$ cat src/rtl/counter_cmd_pkg.sv
// Shared types and defaults for the command-counter controller and its helpers.
// Holds the FSM encoding, parameter defaults and the index-width helper.
package counter_cmd_pkg;

   typedef enum logic [1:0] {
      IDLE    = 2'd0,
      CMD     = 2'd1,
      LOCKOUT = 2'd2
   } state_t;

   localparam int DEF_NUM_CMD        = 3;
   localparam int DEF_EXCLUSIVE      = 1;
   localparam int DEF_LOCKOUT_CYCLES = 0;
   localparam int CNT_W              = 16;

   // A single channel still needs a one-bit index.
   function automatic int idx_width(input int n);
      return (n > 1) ? $clog2(n) : 1;
   endfunction

endpackage

$ cat src/rtl/cmd_prio_enc.sv
// Lowest-index priority encoder: idx is the lowest set request bit, any flags a request.
module cmd_prio_enc #(
   parameter int NUM_CMD = 3,
   parameter int IDX_W   = 2
) (
   input  logic [NUM_CMD-1:0] req,
   output logic [IDX_W-1:0]   idx,
   output logic               any
);

   // Scan from the top down so the lowest set bit is written last and wins.
   always_comb begin
      idx = '0;
      for (int k = NUM_CMD - 1; k >= 0; k--) begin
         if (req[k]) idx = IDX_W'(k);
      end
   end

   assign any = |req;

endmodule

$ cat src/rtl/counter_cmd_controller.sv
// Edge-triggered command controller: one accepted rise per operation, toggle or pulse
// channel outputs, optional exclusivity and a post-command lockout window.
module counter_cmd_controller
   import counter_cmd_pkg::*;
#(
   parameter int                 NUM_CMD        = DEF_NUM_CMD,
   parameter logic [NUM_CMD-1:0] PULSE_MASK     = '0,
   parameter int                 EXCLUSIVE      = DEF_EXCLUSIVE,
   parameter int                 LOCKOUT_CYCLES = DEF_LOCKOUT_CYCLES,
   localparam int                IDX_W          = idx_width(NUM_CMD)
) (
   input  logic               clk,
   input  logic               rst,
   input  logic [NUM_CMD-1:0] cmd_in,
   output logic [NUM_CMD-1:0] o_state,
   output logic               o_valid,
   output logic [IDX_W-1:0]   o_idx,
   output logic               o_busy,
   output logic               o_drop,
   output logic [1:0]         dbg_state
);

   // o_valid is a one-cycle strobe qualifying o_idx; there is no ready, so the
   // consumer must take the update on the cycle it is presented.

   state_t             state;
   logic [NUM_CMD-1:0] cmd_d;
   logic [NUM_CMD-1:0] rise;
   logic [NUM_CMD-1:0] hold;
   logic [NUM_CMD-1:0] upd;
   logic               multi;
   logic [IDX_W-1:0]   pend_idx;
   logic [IDX_W-1:0]   enc_idx;
   logic               enc_any;
   logic [CNT_W-1:0]   cnt;

   assign rise      = cmd_in & ~cmd_d;
   assign hold      = o_state & ~PULSE_MASK;
   assign multi     = |(rise & (rise - NUM_CMD'(1)));
   assign o_busy    = (state != IDLE);
   assign dbg_state = state;

   cmd_prio_enc #(
      .NUM_CMD (NUM_CMD),
      .IDX_W   (IDX_W)
   ) u_prio_enc (
      .req (rise),
      .idx (enc_idx),
      .any (enc_any)
   );

   // Pulse bits self-clear every cycle; the selected channel toggles or pulses.
   always_comb begin
      upd = hold;
      for (int k = 0; k < NUM_CMD; k++) begin
         if (k == int'(pend_idx)) begin
            upd[k] = PULSE_MASK[k] ? 1'b1 : ~o_state[k];
         end else if (EXCLUSIVE != 0) begin
            upd[k] = 1'b0;
         end
      end
   end

   always_ff @(posedge clk) begin
      if (rst) begin
         state    <= IDLE;
         cmd_d    <= '0;
         o_state  <= '0;
         o_valid  <= 1'b0;
         o_idx    <= '0;
         o_drop   <= 1'b0;
         pend_idx <= '0;
         cnt      <= '0;
      end else begin
         cmd_d   <= cmd_in;
         o_valid <= 1'b0;
         o_drop  <= 1'b0;
         o_state <= hold;
         case (state)
            IDLE: begin
               if (enc_any) begin
                  pend_idx <= enc_idx;
                  o_drop   <= multi;
                  state    <= CMD;
               end
            end
            CMD: begin
               o_state <= upd;
               o_valid <= 1'b1;
               o_idx   <= pend_idx;
               o_drop  <= |rise;
               if (LOCKOUT_CYCLES > 0) begin
                  cnt   <= CNT_W'(LOCKOUT_CYCLES);
                  state <= LOCKOUT;
               end else begin
                  state <= IDLE;
               end
            end
            LOCKOUT: begin
               o_drop <= |rise;
               cnt    <= cnt - CNT_W'(1);
               if (cnt == CNT_W'(1)) state <= IDLE;
            end
            default: state <= IDLE;
         endcase
      end
   end

endmodule

$ cat config.mk
export PLATFORM = ihp-sg13g2
export DESIGN_NAME = counter_cmd_controller
export DESIGN_NICKNAME = d
export VERILOG_FILES = /design/src/rtl/counter_cmd_pkg.sv /design/src/rtl/cmd_prio_enc.sv /design/src/rtl/counter_cmd_controller.sv
export SDC_FILE = /design/constraint.sdc
export NUM_CORES = 1
export LEC_CHECK = 0
export BUFFER_PORTS_ARGS = -buffer_cell sg13g2_buf_2
export CAP_MARGIN = 20
export CORE_AREA = 20 20 83 86
export DETAILED_ROUTE_END_ITERATION = 8
export DIE_AREA = 0 0 103 106
export SYNTH_ARGS = -nofsm -noshare
export SYNTH_HDL_FRONTEND = slang
export SYNTH_SLANG_ARGS = --single-unit
$ cat constraint.sdc
create_clock -name clk -period 0.8 [get_ports clk]
set_input_delay 0.2 -clock clk [delete_from_list [all_inputs] [get_ports clk]]
set_output_delay 0.2 -clock clk [all_outputs]
set_load 0.05 [all_outputs]
$ cat ihp-sg13g2_excerpts/config.mk
# Excerpt of ihp-sg13g2/config.mk
# The design's config.mk overrides what is set with ?=.
export DONT_USE_CELLS += \
sg13g2_lgcp_1 \
sg13g2_sighold \
sg13g2_slgcp_1 \
sg13g2_dfrbp_2
export IO_PLACER_V ?= Metal2
export IO_PLACER_H ?= Metal3
export MIN_ROUTING_LAYER    ?= Metal2
export MAX_ROUTING_LAYER    ?= Metal5
$ cat ihp-sg13g2_excerpts/tech.lef
# Excerpt of ihp-sg13g2/lef/sg13g2_tech.lef
LAYER Metal1
  TYPE ROUTING ;
  DIRECTION HORIZONTAL ;
  PITCH 0.42 ;
  WIDTH 0.16 ;
END Metal1
LAYER Metal2
  TYPE ROUTING ;
  DIRECTION VERTICAL ;
  PITCH 0.48 ;
  WIDTH 0.20 ;
END Metal2
LAYER Metal3
  TYPE ROUTING ;
  DIRECTION HORIZONTAL ;
  PITCH 0.42 ;
  WIDTH 0.20 ;
END Metal3
LAYER Metal4
  TYPE ROUTING ;
  DIRECTION VERTICAL ;
  PITCH 0.48 ;
  WIDTH 0.20 ;
END Metal4
LAYER Metal5
  TYPE ROUTING ;
  DIRECTION HORIZONTAL ;
  PITCH 0.42 ;
  WIDTH 0.20 ;
END Metal5
# Excerpt of ihp-sg13g2/lef/sg13g2_stdcell.lef
SITE CoreSite
  CLASS CORE ;
  SIZE 0.48 BY 3.78 ;
END CoreSite
$ cat ihp-sg13g2_excerpts/setRC.tcl
# Excerpt of ihp-sg13g2/setRC.tcl
# Resistance in kohm and capacitance in pF, per um of wire. Final timing uses extracted values instead.
set_layer_rc -layer Metal2 -resistance 2.53519E-03 -capacitance 1.69121E-04
set_layer_rc -layer Metal3 -resistance 1.54329E-03 -capacitance 1.82832E-04
set_layer_rc -layer Metal4 -resistance 6.31424E-04 -capacitance 1.66454E-04
set_layer_rc -layer Metal5 -resistance 6.84051E-04 -capacitance 8.57431E-05
set_wire_rc -signal -resistance 2.07259E-03 -capacitance 1.73072E-04
set_wire_rc -clock -resistance 2.48603E-03 -capacitance 1.44812E-04
$ cat ihp-sg13g2_excerpts/cells.lib
/* Parts of the Liberty data used for synthesis and timing (excerpt, values as in the source). It
   holds, for a selection of cell families, the type with the most instances after synthesis of run
   1. Some cells of the worst setup path after layout of run 1 are included. Delay tables are given
   for some arcs of that path. Further tables are examples, with their first few index points only.
   Other cells, attributes and tables are omitted. */
/* ihp-sg13g2/lib/sg13g2_stdcell_typ_1p20V_25C.lib */
library (sg13g2_stdcell_typ_1p20V_25C) {
  delay_model : table_lookup;
  capacitive_load_unit (1,pf);
  leakage_power_unit : "1pW";
  time_unit : "1ns";
  voltage_unit : "1V";
  nom_temperature : 25;
  nom_voltage : 1.2;
  operating_conditions (sg13g2_stdcell_typ_1p20V_25C) {
    process : 1;
    temperature : 25;
    voltage : 1.2;
  }
  power_lut_template (POWER_7x7ds1) {
    variable_1 : input_transition_time;
    variable_2 : total_output_net_capacitance;
  }
  lu_table_template (TIMING_DELAY_7x7ds1) {
    variable_1 : input_net_transition;
    variable_2 : total_output_net_capacitance;
  }
  power_lut_template (passive_POWER_7x1ds1) {
    variable_1 : input_transition_time;
  }
  cell (sg13g2_a21oi_1) {
    area : 9.072;
    cell_leakage_power : 114.477;
    pin (Y) {
      direction : "output";
      function : "!((A1*A2)+B1)";
      timing () {
        related_pin : "A2";
        timing_sense : negative_unate;
        timing_type : combinational;
        cell_rise (TIMING_DELAY_7x7ds1) {
          index_1 ("0.0186, 0.0966, 0.174, 0.3294, 0.6408, 1.263, 2.5074");
          index_2 ("0.001, 0.0234, 0.039, 0.0648, 0.108, 0.18, 0.3");
          values ( \
            "0.0549455, 0.186451, 0.276798, 0.42621, 0.675843, 1.09195, 1.7847", \
            "0.0831245, 0.219637, 0.310125, 0.459486, 0.709508, 1.12567, 1.81979", \
            "0.100136, 0.247476, 0.338835, 0.488364, 0.738427, 1.15533, 1.84734", \
            "0.12236, 0.296557, 0.393826, 0.546295, 0.796906, 1.21322, 1.90683", \
            "0.149599, 0.375366, 0.487611, 0.654506, 0.914106, 1.33362, 2.02739", \
            "0.180584, 0.486707, 0.627909, 0.826543, 1.11728, 1.56075, 2.26428", \
            "0.221985, 0.635455, 0.826465, 1.08257, 1.43728, 1.94731, 2.70578" \
          );
        }
      }
    }
    pin (A1) {
      direction : "input";
      capacitance : 0.00301392;
    }
    pin (A2) {
      direction : "input";
      capacitance : 0.00304949;
    }
    pin (B1) {
      direction : "input";
      capacitance : 0.00287829;
    }
  }
  cell (sg13g2_buf_1) {
    area : 7.2576;
    pin (X) {
      direction : "output";
      function : "A";
      timing () {
        related_pin : "A";
        timing_sense : positive_unate;
        timing_type : combinational;
        cell_rise (TIMING_DELAY_7x7ds1) {
          index_1 ("0.0186, 0.0966, 0.174, 0.3294, 0.6408, 1.263, 2.5074");
          index_2 ("0.001, 0.0234, 0.039, 0.0648, 0.108, 0.18, 0.3");
          values ( \
            "0.0497009, 0.115315, 0.158891, 0.230819, 0.350969, 0.551218, 0.884669", \
            "0.0829743, 0.149228, 0.192875, 0.26469, 0.385024, 0.585176, 0.91895", \
            "0.103788, 0.170779, 0.214343, 0.286279, 0.406452, 0.606907, 0.940268", \
            "0.132908, 0.202704, 0.246186, 0.317797, 0.437829, 0.63809, 0.971759", \
            "0.172056, 0.249008, 0.292117, 0.363637, 0.483223, 0.683356, 1.01661", \
            "0.224761, 0.315172, 0.358203, 0.429152, 0.5489, 0.747993, 1.08054", \
            "0.295565, 0.406667, 0.45348, 0.525325, 0.64542, 0.845755, 1.1786" \
          );
        }
      }
    }
    pin (A) {
      direction : "input";
      capacitance : 0.00226339;
    }
  }
  cell (sg13g2_dfrbpq_1) {
    area : 48.9888;
    cell_leakage_power : 510.516;
    pin (Q) {
      direction : "output";
      function : "IQ";
    }
    pin (CLK) {
      direction : "input";
      capacitance : 0.00276968;
      internal_power () {
        rise_power (passive_POWER_7x1ds1) {
          index_1 ("0.0186, 0.0966");
          values ( \
            "0.0110468, 0.0106605" \
          );
        }
      }
    }
    pin (D) {
      direction : "input";
      capacitance : 0.00141962;
    }
    pin (RESET_B) {
      direction : "input";
      capacitance : 0.00508666;
    }
    ff (IQ,IQN) {
      clear : "RESET_B'";
      clocked_on : "CLK";
      next_state : "D";
    }
  }
  cell (sg13g2_nand2_1) {
    area : 7.2576;
    cell_leakage_power : 81.2456;
    pin (Y) {
      direction : "output";
      function : "!(A*B)";
    }
    pin (A) {
      direction : "input";
      capacitance : 0.00288593;
    }
    pin (B) {
      direction : "input";
      capacitance : 0.00297812;
    }
  }
  cell (sg13g2_nor2b_1) {
    area : 9.072;
    cell_leakage_power : 130.258;
    pin (Y) {
      direction : "output";
      function : "!(A+!B_N)";
      internal_power () {
        related_pin : "B_N";
        rise_power (POWER_7x7ds1) {
          index_1 ("0.0186, 0.0966");
          index_2 ("0.001, 0.0234, 0.039");
          values ( \
            "0.00436584, 0.0045332, 0.00452125", \
            "0.00426615, 0.00448037, 0.00457411" \
          );
        }
      }
    }
    pin (A) {
      direction : "input";
      capacitance : 0.00292348;
    }
    pin (B_N) {
      direction : "input";
      capacitance : 0.00226593;
    }
  }
}
======== The excerpt's cells in the synthesized netlist of run 1 ========
instances and area
  cell                           count  area (um^2)
  dfrbpq_1                       13     636.9
  nor2b_1                        7      63.5
  a21oi_1                        5      45.4
  nand2_1                        5      36.3
  buf_1                          3      21.8
  types not in the excerpt (16)  25     263.0
  total                          58     1066.8

======== Slew, load and delay along the final worst setup path of run 1 ========
Extracted parasitics: loads include the wires, and delays are computed at the effective capacitance, not at the whole load.
start of the path
  kind .................................... register to register
  launch clock arrival .................... 0.1659 ns
arcs
  cell      pins      transitions   input wire delay (ns)  input slew (ns)  fanout  output load (pF)  arc delay (ns)  arrival at the output (ns)
  dfrbpq_2  CLK -> Q  rise -> rise  0.0000                 0.0716           5       0.0208            0.2240          0.3899
  buf_1     A -> X    rise -> rise  0.0002                 0.0544           3       0.0129            0.1000          0.4900
  nand2_1   B -> Y    rise -> fall  0.0002                 0.0613           2       0.0080            0.0799          0.5700
  or3_1     C -> X    fall -> fall  0.0000                 0.0611           1       0.0038            0.1375          0.7076
  a21oi_1   A2 -> Y   fall -> rise  0.0000                 0.0361           1       0.0029            0.0726          0.7803
at the end point
  arrival ................................. 0.7803 ns
  required time ........................... 0.8469 ns
  path slack .............................. 0.0666 ns

==> impl_metrics.csv, run 1 <==
group,metric,value,unit
grt,antenna_found_initial,0,
die,pin_count,15,
layout,final_util,0.347,
min_path,worstHoldPathCells,2,
synth,synth-main-ff-cell,"dfrbpq_1",
die,core-area,0.00377,mm^2
cts,clkLatencyLatePin,0.17,ns
sta,drv_fanout,0,
detailed_routing,via_per_inst,4.91,
min_path,hold_path_class,"input pin to flip-flop",
sta,hold_viol,0,
cts,cts.clk_slew.worst_paths,0.07,ns
critical_path,critPathKind,"flip-flop to flip-flop",
sta,max_freq,1360,MHz
synth,synth_commonest_cells,"dfrbpq_1 (13), nor2b_1 (7), a21oi_1 (5), nand2_1 (5)",
cts,tritoncts,"done",
detailed_routing,dr.pass1.iters,2,
cts,cts_made_buffers,3,
detailed_routing,ant_nets,0,
die,taps,0,
synth,synth_seq_cells,13,
layout,area_growth,22.8,%
detailed_routing,drc,0,
critical_path,crit_chain,"buf_1 -> nand2_1 -> or3_1 -> a21oi_1",
placement,detailedPlace.worstSlack,0.0321,ns
cts,cts_root_buffer,"buf_2",
sta,setup_slack,0.0666,ns
sta,rsz0062_at_grt,"no",
synth,yosys-top-cells-area,"dfrbpq_1 (60%), nor2b_1 (6.0%), a21oi_1 (4.3%), nand2_1 (3.4%), nor3_1 (3.4%)",
detailed_routing,totalWireLength,1.68,mm
power_and_ir_drop,total_power,0.00129,W
grt,grt_use_total,0.0225,
synth,netlist_area,0.00107,mm^2
layout,final_nets,94,
cts,h-tree-depth,1,
critical_path,crit_arrival,0.78,ns
synth,seq_area_frac_synth,0.597,
synth,yosysTopAreaCellShare,0.597,
sta,finalSetupViolations,0,
sta,tightest_slew,0.181,ns
status,status,"complete, no violations",
layout,multi_input_area,357,um^2
sta,slew_violations,0,
sta,fin_crit_sh,0.917,
die,chipWidth,103,um
synth,avgSynthCellArea,18.4,um^2
min_path,min-delay-start,"cmd_in[2]",
critical_path,r2r_start,"dbg_state[0]",
placement,place_congestion,0.493,
layout,antennaDiodeCount,0,
critical_path,max_stage_delay,0.22,ns
critical_path,worstSetupStartpoint,"dbg_state[0]",
cts,clock-sinks,13,
power_and_ir_drop,p_leak,156,nW
detailed_routing,drt-metal2-wl,893,um
synth,yosys.area.top_type,"dfrbpq_1",
die,die_y,106,um
synth,yosysMostFrequentCell,"dfrbpq_1",
synth,netlist_instances,58,
detailed_routing,dr.max_layer_used,"Metal4",
cts,clk_path_buf_depth,2,
grt,grt_max_degree,9,
placement,port_buffers,13,
critical_path,crit_buf_inv,1,
sta,final.setup.tns,0,ns
grt,grt_pass1_wl,2.64,mm
die,rows,16,
detailed_routing,avgRoutedWirePerCell,19.1,um
critical_path,crit_family,"simple AND/OR/NAND/NOR gates",
layout,final.fill_count,259,
critical_path,required,0.85,ns
detailed_routing,vias,432,
critical_path,slowest_stage,"dfrbpq_2",
die,initial_core_util,0.283,
power_and_ir_drop,p_per_area,988,mW/mm^2
detailed_routing,drt_iter0_markers,47,
power_and_ir_drop,max-vdd-ir-drop,3370,uV
critical_path,path_depth,4,
placement,dp_cells,82,
die,die_area,0.0109,mm^2
critical_path,ff2ff_path_depth,4,
placement,dp_hpwl,1.33,mm
layout,instances_no_fill,88,
grt,first_global_vias,444,
detailed_routing,wl_metal3,774,um
critical_path,cp-end-kind,"flip-flop",
synth,yosysWarnings,1,
layout,drive_gt1_frac,0.250,
detailed_routing,wl_metal4,9,um
layout,seq_area,639,um^2
job,max_cap_viol_count,0,
critical_path,start_kind,"flip-flop",
sta,finClkSkew,0.00159,ns
grt,grt-ovfl-total,0,
critical_path,cp_max_fo,5,
synth,ys_types,21,
sta,min_period,0.733,ns
sta,maxSlewHeadroom,0.928,
-- registers in the layout (all words and copies together), names as in the netlist --
register,flops
o_idx,2
o_valid,1
o_state,3
pend_idx,2
o_drop,1
cmd_d,3
dbg_state,1
-- layout make-up --
class                   count  share of cell area
inverters                   2             0.00970
clock buffers               3              0.0208
multi-input cells          37               0.273
flip-flops and latches     13               0.488
repair buffers             18               0.127
clock inverters             1             0.00416
tie cells                  14              0.0776
-- worst paths after layout --
| kind | endpoint | slack, ns |
|---|---|---|
| max | o_state[2] | 0.07 |
| min | cmd_d[2] | 0.18 |
| max reg2reg | o_state[2] | 0.07 |
| min reg2reg | o_idx[1] | 0.31 |
-- power breakdown --
part / switching [W] / internal [W]
Clock: 0.000125 / 0.0000791
Sequential: 0.0000142 / 0.000913
Combinational: 0.000104 / 0.0000585
-- layout by cell type, fill, tap and decap left out --
cell / instances
a21o_1: 1
a21oi_1: 5
a221oi_1: 1
a22oi_1: 2
buf_1: 4
buf_2: 15
buf_4: 2
dfrbpq_1: 12
dfrbpq_2: 1
inv_1: 2
inv_2: 1
nand2_1: 5
nand2b_1: 2
nor2_1: 4
nor2b_1: 7
nor2b_2: 2
nor3_1: 4
nor4_1: 1
nor4_2: 1
o21ai_1: 1
or3_1: 1
tiehi: 13
tielo: 1
-- stage by stage --
| stage | instance area (um^2) | hold WS (ns) |
|---|---|---|
| after floorplan | 1160 | 0.258 |
| after global placement | 1250 | 0.289 |
| after detailed placement | 1250 | 0.301 |
| after CTS | 1280 | 0.175 |
| after global routing | 1310 | 0.164 |
| final | 1310 | 0.183 |
-- per-layer routing --
| metal | vias up | track usage |
|---|---|---|
| Metal5 | - | 0 |
| Metal4 | 0 | 0 |
| Metal3 | 2 | 0.0362 |
| Metal2 | 183 | 0.0570 |
| Metal1 | 247 | - |
-- repair_timing --
action                                  4_1_cts  5_1_grt
hold buffers                                  0        0
resized for setup                             0        2
setup buffers                                 0        2
endpoints found under the setup margin        0        2
-- cell families after synthesis --
kind of cell / synth area share
compound gates: 0.0969
flops: 0.597
other cells: 0.0136
buf+inv: 0.0544
simple gates: 0.238
Note: power is estimated with default switching activity, not from simulation.
==> run 2: changes to the inputs <==
BUFFER_PORTS_ARGS = not set   (was -buffer_cell sg13g2_buf_2)
DONT_BUFFER_PORTS = 1   (was not set)
GPL_TIMING_DRIVEN = 0   (was not set)
==> impl_metrics.csv, run 2 (synthesis gave the netlist of run 1 again) <==
group,metric,value,unit
status,status,"complete, but fails checks",
status,violations,"setup timing",
cts,cts_hold_buf,0,
layout,final_nets,82,
layout,final.fill_count,256,
cts,h-tree-depth,1,
cts,clkLatencyLatePin,0.17,ns
detailed_routing,dr.pass1.iters,2,
critical_path,crit_arrival,0.91,ns
grt,antenna_found_initial,0,
min_path,hold_path_class,"input pin to flip-flop",
detailed_routing,drt_iter0_markers,13,
grt,grt_pass1_wl,2.72,mm
critical_path,cp-end-kind,"flip-flop",
power_and_ir_drop,total_power,0.00131,W
detailed_routing,dr.max_layer_used,"Metal4",
critical_path,start_kind,"flip-flop",
cts,tritoncts,"done",
sta,hold_viol,0,
detailed_routing,drc,0,
layout,area_growth,18.2,%
die,rows,16,
critical_path,required,0.87,ns
sta,finClkSkew,0.00332,ns
die,die_y,106,um
die,initial_core_util,0.283,
sta,slew_violations,0,
layout,drive_gt1_frac,0.158,
detailed_routing,drt-metal2-wl,835,um
power_and_ir_drop,p_leak,160,nW
sta,fin_crit_sh,1.05,
grt,grt_use_total,0.0231,
placement,detailedPlace.worstSlack,-0.168,ns
critical_path,crit_chain,"buf_8 -> buf_16 -> nor4_1 -> a21o_1",
placement,place_congestion,0.488,
sta,tightest_slew,0.251,ns
die,taps,0,
critical_path,slowest_stage,"dfrbpq_2",
grt,grt-ovfl-total,0,
sta,final.setup.tns,-0.202,ns
power_and_ir_drop,max-vdd-ir-drop,4970,uV
sta,setup_slack,-0.0431,ns
cts,clock-sinks,13,
cts,clk_path_buf_depth,2,
critical_path,critPathKind,"flip-flop to flip-flop",
job,max_cap_viol_count,0,
sta,min_period,0.843,ns
detailed_routing,wl_metal3,789,um
sta,rsz0062_at_grt,"yes",
layout,final_common_cell,"tiehi",
detailed_routing,wl_metal4,2,um
sta,maxSlewHeadroom,0.900,
die,chipWidth,103,um
die,pin_count,15,
critical_path,cp_max_fo,8,
sta,max_freq,1190,MHz
detailed_routing,vias,397,
detailed_routing,totalWireLength,1.63,mm
sta,finalSetupViolations,8,
grt,first_global_vias,445,
placement,port_buffers,0,
detailed_routing,ant_nets,0,
cts,cts_root_buffer,"buf_2",
power_and_ir_drop,p_per_area,1040,mW/mm^2
die,die_area,0.0109,mm^2
detailed_routing,avgRoutedWirePerCell,21.4,um
placement,dp_hpwl,1.30,mm
cts,cts_made_buffers,3,
cts,cts.clk_slew.worst_paths,0.08,ns
grt,grt_max_degree,9,
critical_path,max_stage_delay,0.29,ns
die,core-area,0.00377,mm^2
detailed_routing,via_per_inst,5.22,
layout,antennaDiodeCount,0,
layout,final_cell_mix,"tiehi (13), dfrbpq_1 (12), nor2b_1 (6), nand2_1 (5), a21oi_1 (5)",
layout,top_regs,"cmd_d: 3 flops, o_state: 3 flops",
sta,drv_fanout,0,
==> run 2: cell types whose count changed in the layout (fill, tap and decap cells not counted) <==
cell / before / now
nor2b_1: 7 / 6
buf_2: 15 / 3
buf_8: 0 / 2
buf_1: 4 / 3
buf_16: 0 / 1
nor2b_2: 2 / 3
buf_4: 2 / 0
==> run 2: layout make-up <==
| type | instances | area [um^2] | share of cell area |
|---|---|---|---|
| Tie cell | 14 | 102 | 0.0806 |
| Multi-Input combinational cell | 37 | 361 | 0.286 |
| Inverter | 2 | 12.7 | 0.0101 |
| Sequential cell | 13 | 639 | 0.506 |
| Timing Repair Buffer | 2 | 52.6 | 0.0417 |
| Clock buffer | 3 | 27.2 | 0.0216 |
| Buffer | 4 | 61.7 | 0.0489 |
| Clock inverter | 1 | 5.44 | 0.00432 |
==> run 2: power by group <==
group,internal (W),switching (W)
logic,0.0000658,0.0000619
clock network,0.0000794,0.000137
registers,0.000912,0.0000519
total,0.00106,0.000251
==> run 2: layer usage <==
layer   global-route usage  vias up
Metal2              0.0579      168
Metal4                   0        0
Metal3              0.0375        2
Metal5                   0        -
Metal1                   -      227
==> run 2: path summary, 6_finish.rpt <==
kind,from,end,slack (ns),cells after the start
hold / removal,rst,pend_idx[1],0.07,1
hold reg to reg,pend_idx[1],pend_idx[1],0.33,2
setup reg to reg,dbg_state[0],pend_idx[0],-0.04,4
setup / recovery,dbg_state[0],pend_idx[0],-0.04,4
==> run 2: what timing repair did <==
action,CTS,global route
gates cloned,0,0
resized for setup,8,0
pin swaps,1,1
endpoints found under the setup margin,10,9
setup buffers,0,0
==> run 2: metrics by stage <==
stage / utilization / instance area (um^2) / instances / hold slack [ns]
floorplan: - / 1160 / 70 / 0.258
global placement: 0.306 / 1160 / 70 / 0.264
detailed placement: 0.310 / 1170 / 72 / 0.264
CTS: 0.334 / 1260 / 76 / 0.0685
global route: 0.334 / 1260 / 76 / 0.0633
finish: 0.334 / 1260 / 76 / 0.0699
==> run 2: critical path: cells and delay by family (launching register included) <==
family                 cells  cell delay (ns)
buffers and inverters      2             0.19
and+or+nand+nor            1             0.15
AOI/OAI and AO/OA          1             0.11
DFF                        1             0.29
==> run 3: changes to the inputs <==
ABC_AREA = 1   (was not set)
==> impl_metrics.csv, run 3 <==
group,metric,value,unit
status,status,"complete, but fails checks",
status,violations,"setup timing",
cts,clkLatencyLatePin,0.17,ns
critical_path,critPathKind,"flip-flop to output pin",
placement,dp_cells,72,
detailed_routing,wl_metal4,21,um
synth,yosys.area.top_type,"dfrbpq_1",
detailed_routing,ant_nets,0,
die,chipWidth,103,um
detailed_routing,drt_iter0_markers,13,
synth,yosysMostFrequentCell,"dfrbpq_1",
grt,grt_max_degree,9,
power_and_ir_drop,max-vdd-ir-drop,2200,uV
cts,cts_root_buffer,"buf_2",
die,core-area,0.00377,mm^2
sta,min_period,0.820,ns
sta,maxSlewHeadroom,0.896,
cts,tritoncts,"done",
critical_path,crit_buf_inv,1,
sta,rsz0062_at_grt,"yes",
synth,synth-main-ff-cell,"dfrbpq_1",
detailed_routing,totalWireLength,1.52,mm
detailed_routing,wl_metal3,622,um
layout,antennaDiodeCount,0,
die,die_y,106,um
synth,avgSynthCellArea,18.1,um^2
synth,synth_seq_cells,13,
sta,fin_crit_sh,1.03,
detailed_routing,dr.pass1.iters,4,
critical_path,required,0.60,ns
synth,netlist_instances,58,
detailed_routing,vias,397,
critical_path,cp-end-kind,"output pin",
critical_path,start_kind,"flip-flop",
sta,drv_fanout,0,
sta,finalSetupViolations,2,
detailed_routing,drc,0,
cts,clk_path_buf_depth,2,
die,die_area,0.0109,mm^2
synth,netlist_area,0.00105,mm^2
cts,h-tree-depth,1,
synth,yosys-top-cells-area,"dfrbpq_1 (61%), nand2_2 (5.2%), a21oi_1 (4.3%), nand2_1 (3.5%), nor2_1 (2.8%)",
sta,hold_viol,0,
placement,place_area,0.00115,mm^2
critical_path,crit_family,"flip-flops",
sta,tightest_slew,0.260,ns
min_path,hold_path_class,"input pin to flip-flop",
critical_path,max_stage_delay,0.31,ns
sta,setup_slack,-0.0200,ns
grt,grt_use_total,0.0210,
die,pin_count,15,
cts,cts_made_buffers,3,
detailed_routing,drt-metal2-wl,879,um
layout,final_area,0.00123,mm^2
critical_path,crit_chain,"buf_8",
detailed_routing,avgRoutedWirePerCell,20.0,um
synth,synth_commonest_cells,"dfrbpq_1 (13), a21oi_1 (5), nand2_1 (5), nand2_2 (5), nor2_1 (4)",
cts,cts.clk_slew.worst_paths,0.08,ns
die,initial_core_util,0.278,
placement,port_buffers,0,
critical_path,crit_arrival,0.62,ns
grt,first_global_vias,425,
placement,place_congestion,0.474,
layout,final_util,0.325,
power_and_ir_drop,p_leak,164,nW
cts,cts_hold_buf,0,
grt,grt-ovfl-total,0,
cts,clock-sinks,13,
placement,dp_hpwl,1.25,mm
power_and_ir_drop,p_per_area,1060,mW/mm^2
synth,yosysTopAreaCellShare,0.607,
placement,detailedPlace.worstSlack,-0.0690,ns
grt,antenna_found_initial,0,
layout,area_growth,17.1,%
die,taps,0,
critical_path,slowest_stage,"dfrbpq_2",
layout,final_cell_mix,"tiehi (13), dfrbpq_1 (12), nand2_1 (5), a21oi_1 (5), nand2_2 (5)",
layout,top_regs,"cmd_d: 3 flops, o_state: 3 flops",
sta,whs,0.106,ns
detailed_routing,via_per_inst,5.22,
job,max_cap_viol_count,0,
layout,final_common_cell,"tiehi",
grt,grt_pass1_wl,2.47,mm
sta,finClkSkew,0.00495,ns
synth,yosysWarnings,1,
sta,slew_violations,0,
layout,final_nets,82,
sta,max_freq,1220,MHz
layout,final.fill_count,249,
critical_path,cp_max_fo,6,
synth,seq_area_frac_synth,0.607,
die,rows,16,
layout,drive_gt1_frac,0.237,
synth,ys_types,21,
layout,instances_no_fill,76,
run 3: cell count changes after synthesis, moves of 2 or more:
cell      change
a22oi_1       -2
inv_1         +2
inv_2         +2
nand2_2       +5
nand2b_1      -2
nand3_1       +2
nor2b_1       -4
nor2b_2       -2
nor3_1        -3
o21ai_1       +2
run 3: area by class of cell:
class / count / area [um^2] / share of cell area
Timing Repair Buffer: 2 / 30.8 / 0.0251
Inverter: 7 / 49.0 / 0.0399
Clock buffer: 3 / 27.2 / 0.0222
Sequential cell: 13 / 639 / 0.520
Clock inverter: 1 / 5.44 / 0.00443
Multi-Input combinational cell: 33 / 321 / 0.261
Tie cell: 14 / 102 / 0.0827
Buffer: 3 / 54.4 / 0.0443
run 3: worst paths after layout:
| check | cells after the start | slack, ns | end | from |
|---|---|---|---|---|
| setup / recovery | 1 | -0.02 | dbg_state[0] | dbg_state[0] |
| hold / removal | 1 | 0.11 | cmd_d[1] | cmd_in[1] |
| setup reg to reg | 4 | 0 | pend_idx[1] | dbg_state[0] |
| hold reg to reg | 2 | 0.35 | pend_idx[0] | pend_idx[0] |
run 3: cell families after synthesis:
kind of cell | share of synthesized area
flip-flops | 0.607
AND/OR/NAND/NOR | 0.199
AO/OA/AOI/OAI | 0.0969
other | 0.0138
buffers and inverters | 0.0830
run 3: per-stage QoR:
stage,power (W),setup TNS [ns]
after floorplan,0.00107,0
after global placement,0.00109,0
after detailed placement,0.00110,-0.127
after CTS,0.00131,-0.0310
after global routing,0.00135,-0.165
final,0.00130,-0.0216
run 3: per-layer routing:
layer / part of all wire / track usage / vias to the layer above
Metal3: 0.41 / 0.0319 / 10
Metal5: 0 / 0 / -
Metal2: 0.58 / 0.0556 / 170
Metal4: 0.014 / 0 / 0
Metal1: - / - / 217
run 3: where the power goes:
part / internal (W) / total (W) / switching [W]
clock network: 0.0000792 / 0.000208 / 0.000129
registers: 0.000920 / 0.000988 / 0.0000675
logic: 0.0000463 / 0.000106 / 0.0000598
run 3: timing repair:
item / in CTS / in global routing
setup endpoints to repair: 5 / 7
setup buffers: 0 / 0
resized for setup: 5 / 2
endpoints found under the hold margin: 0 / 0
pin swaps: 1 / 0
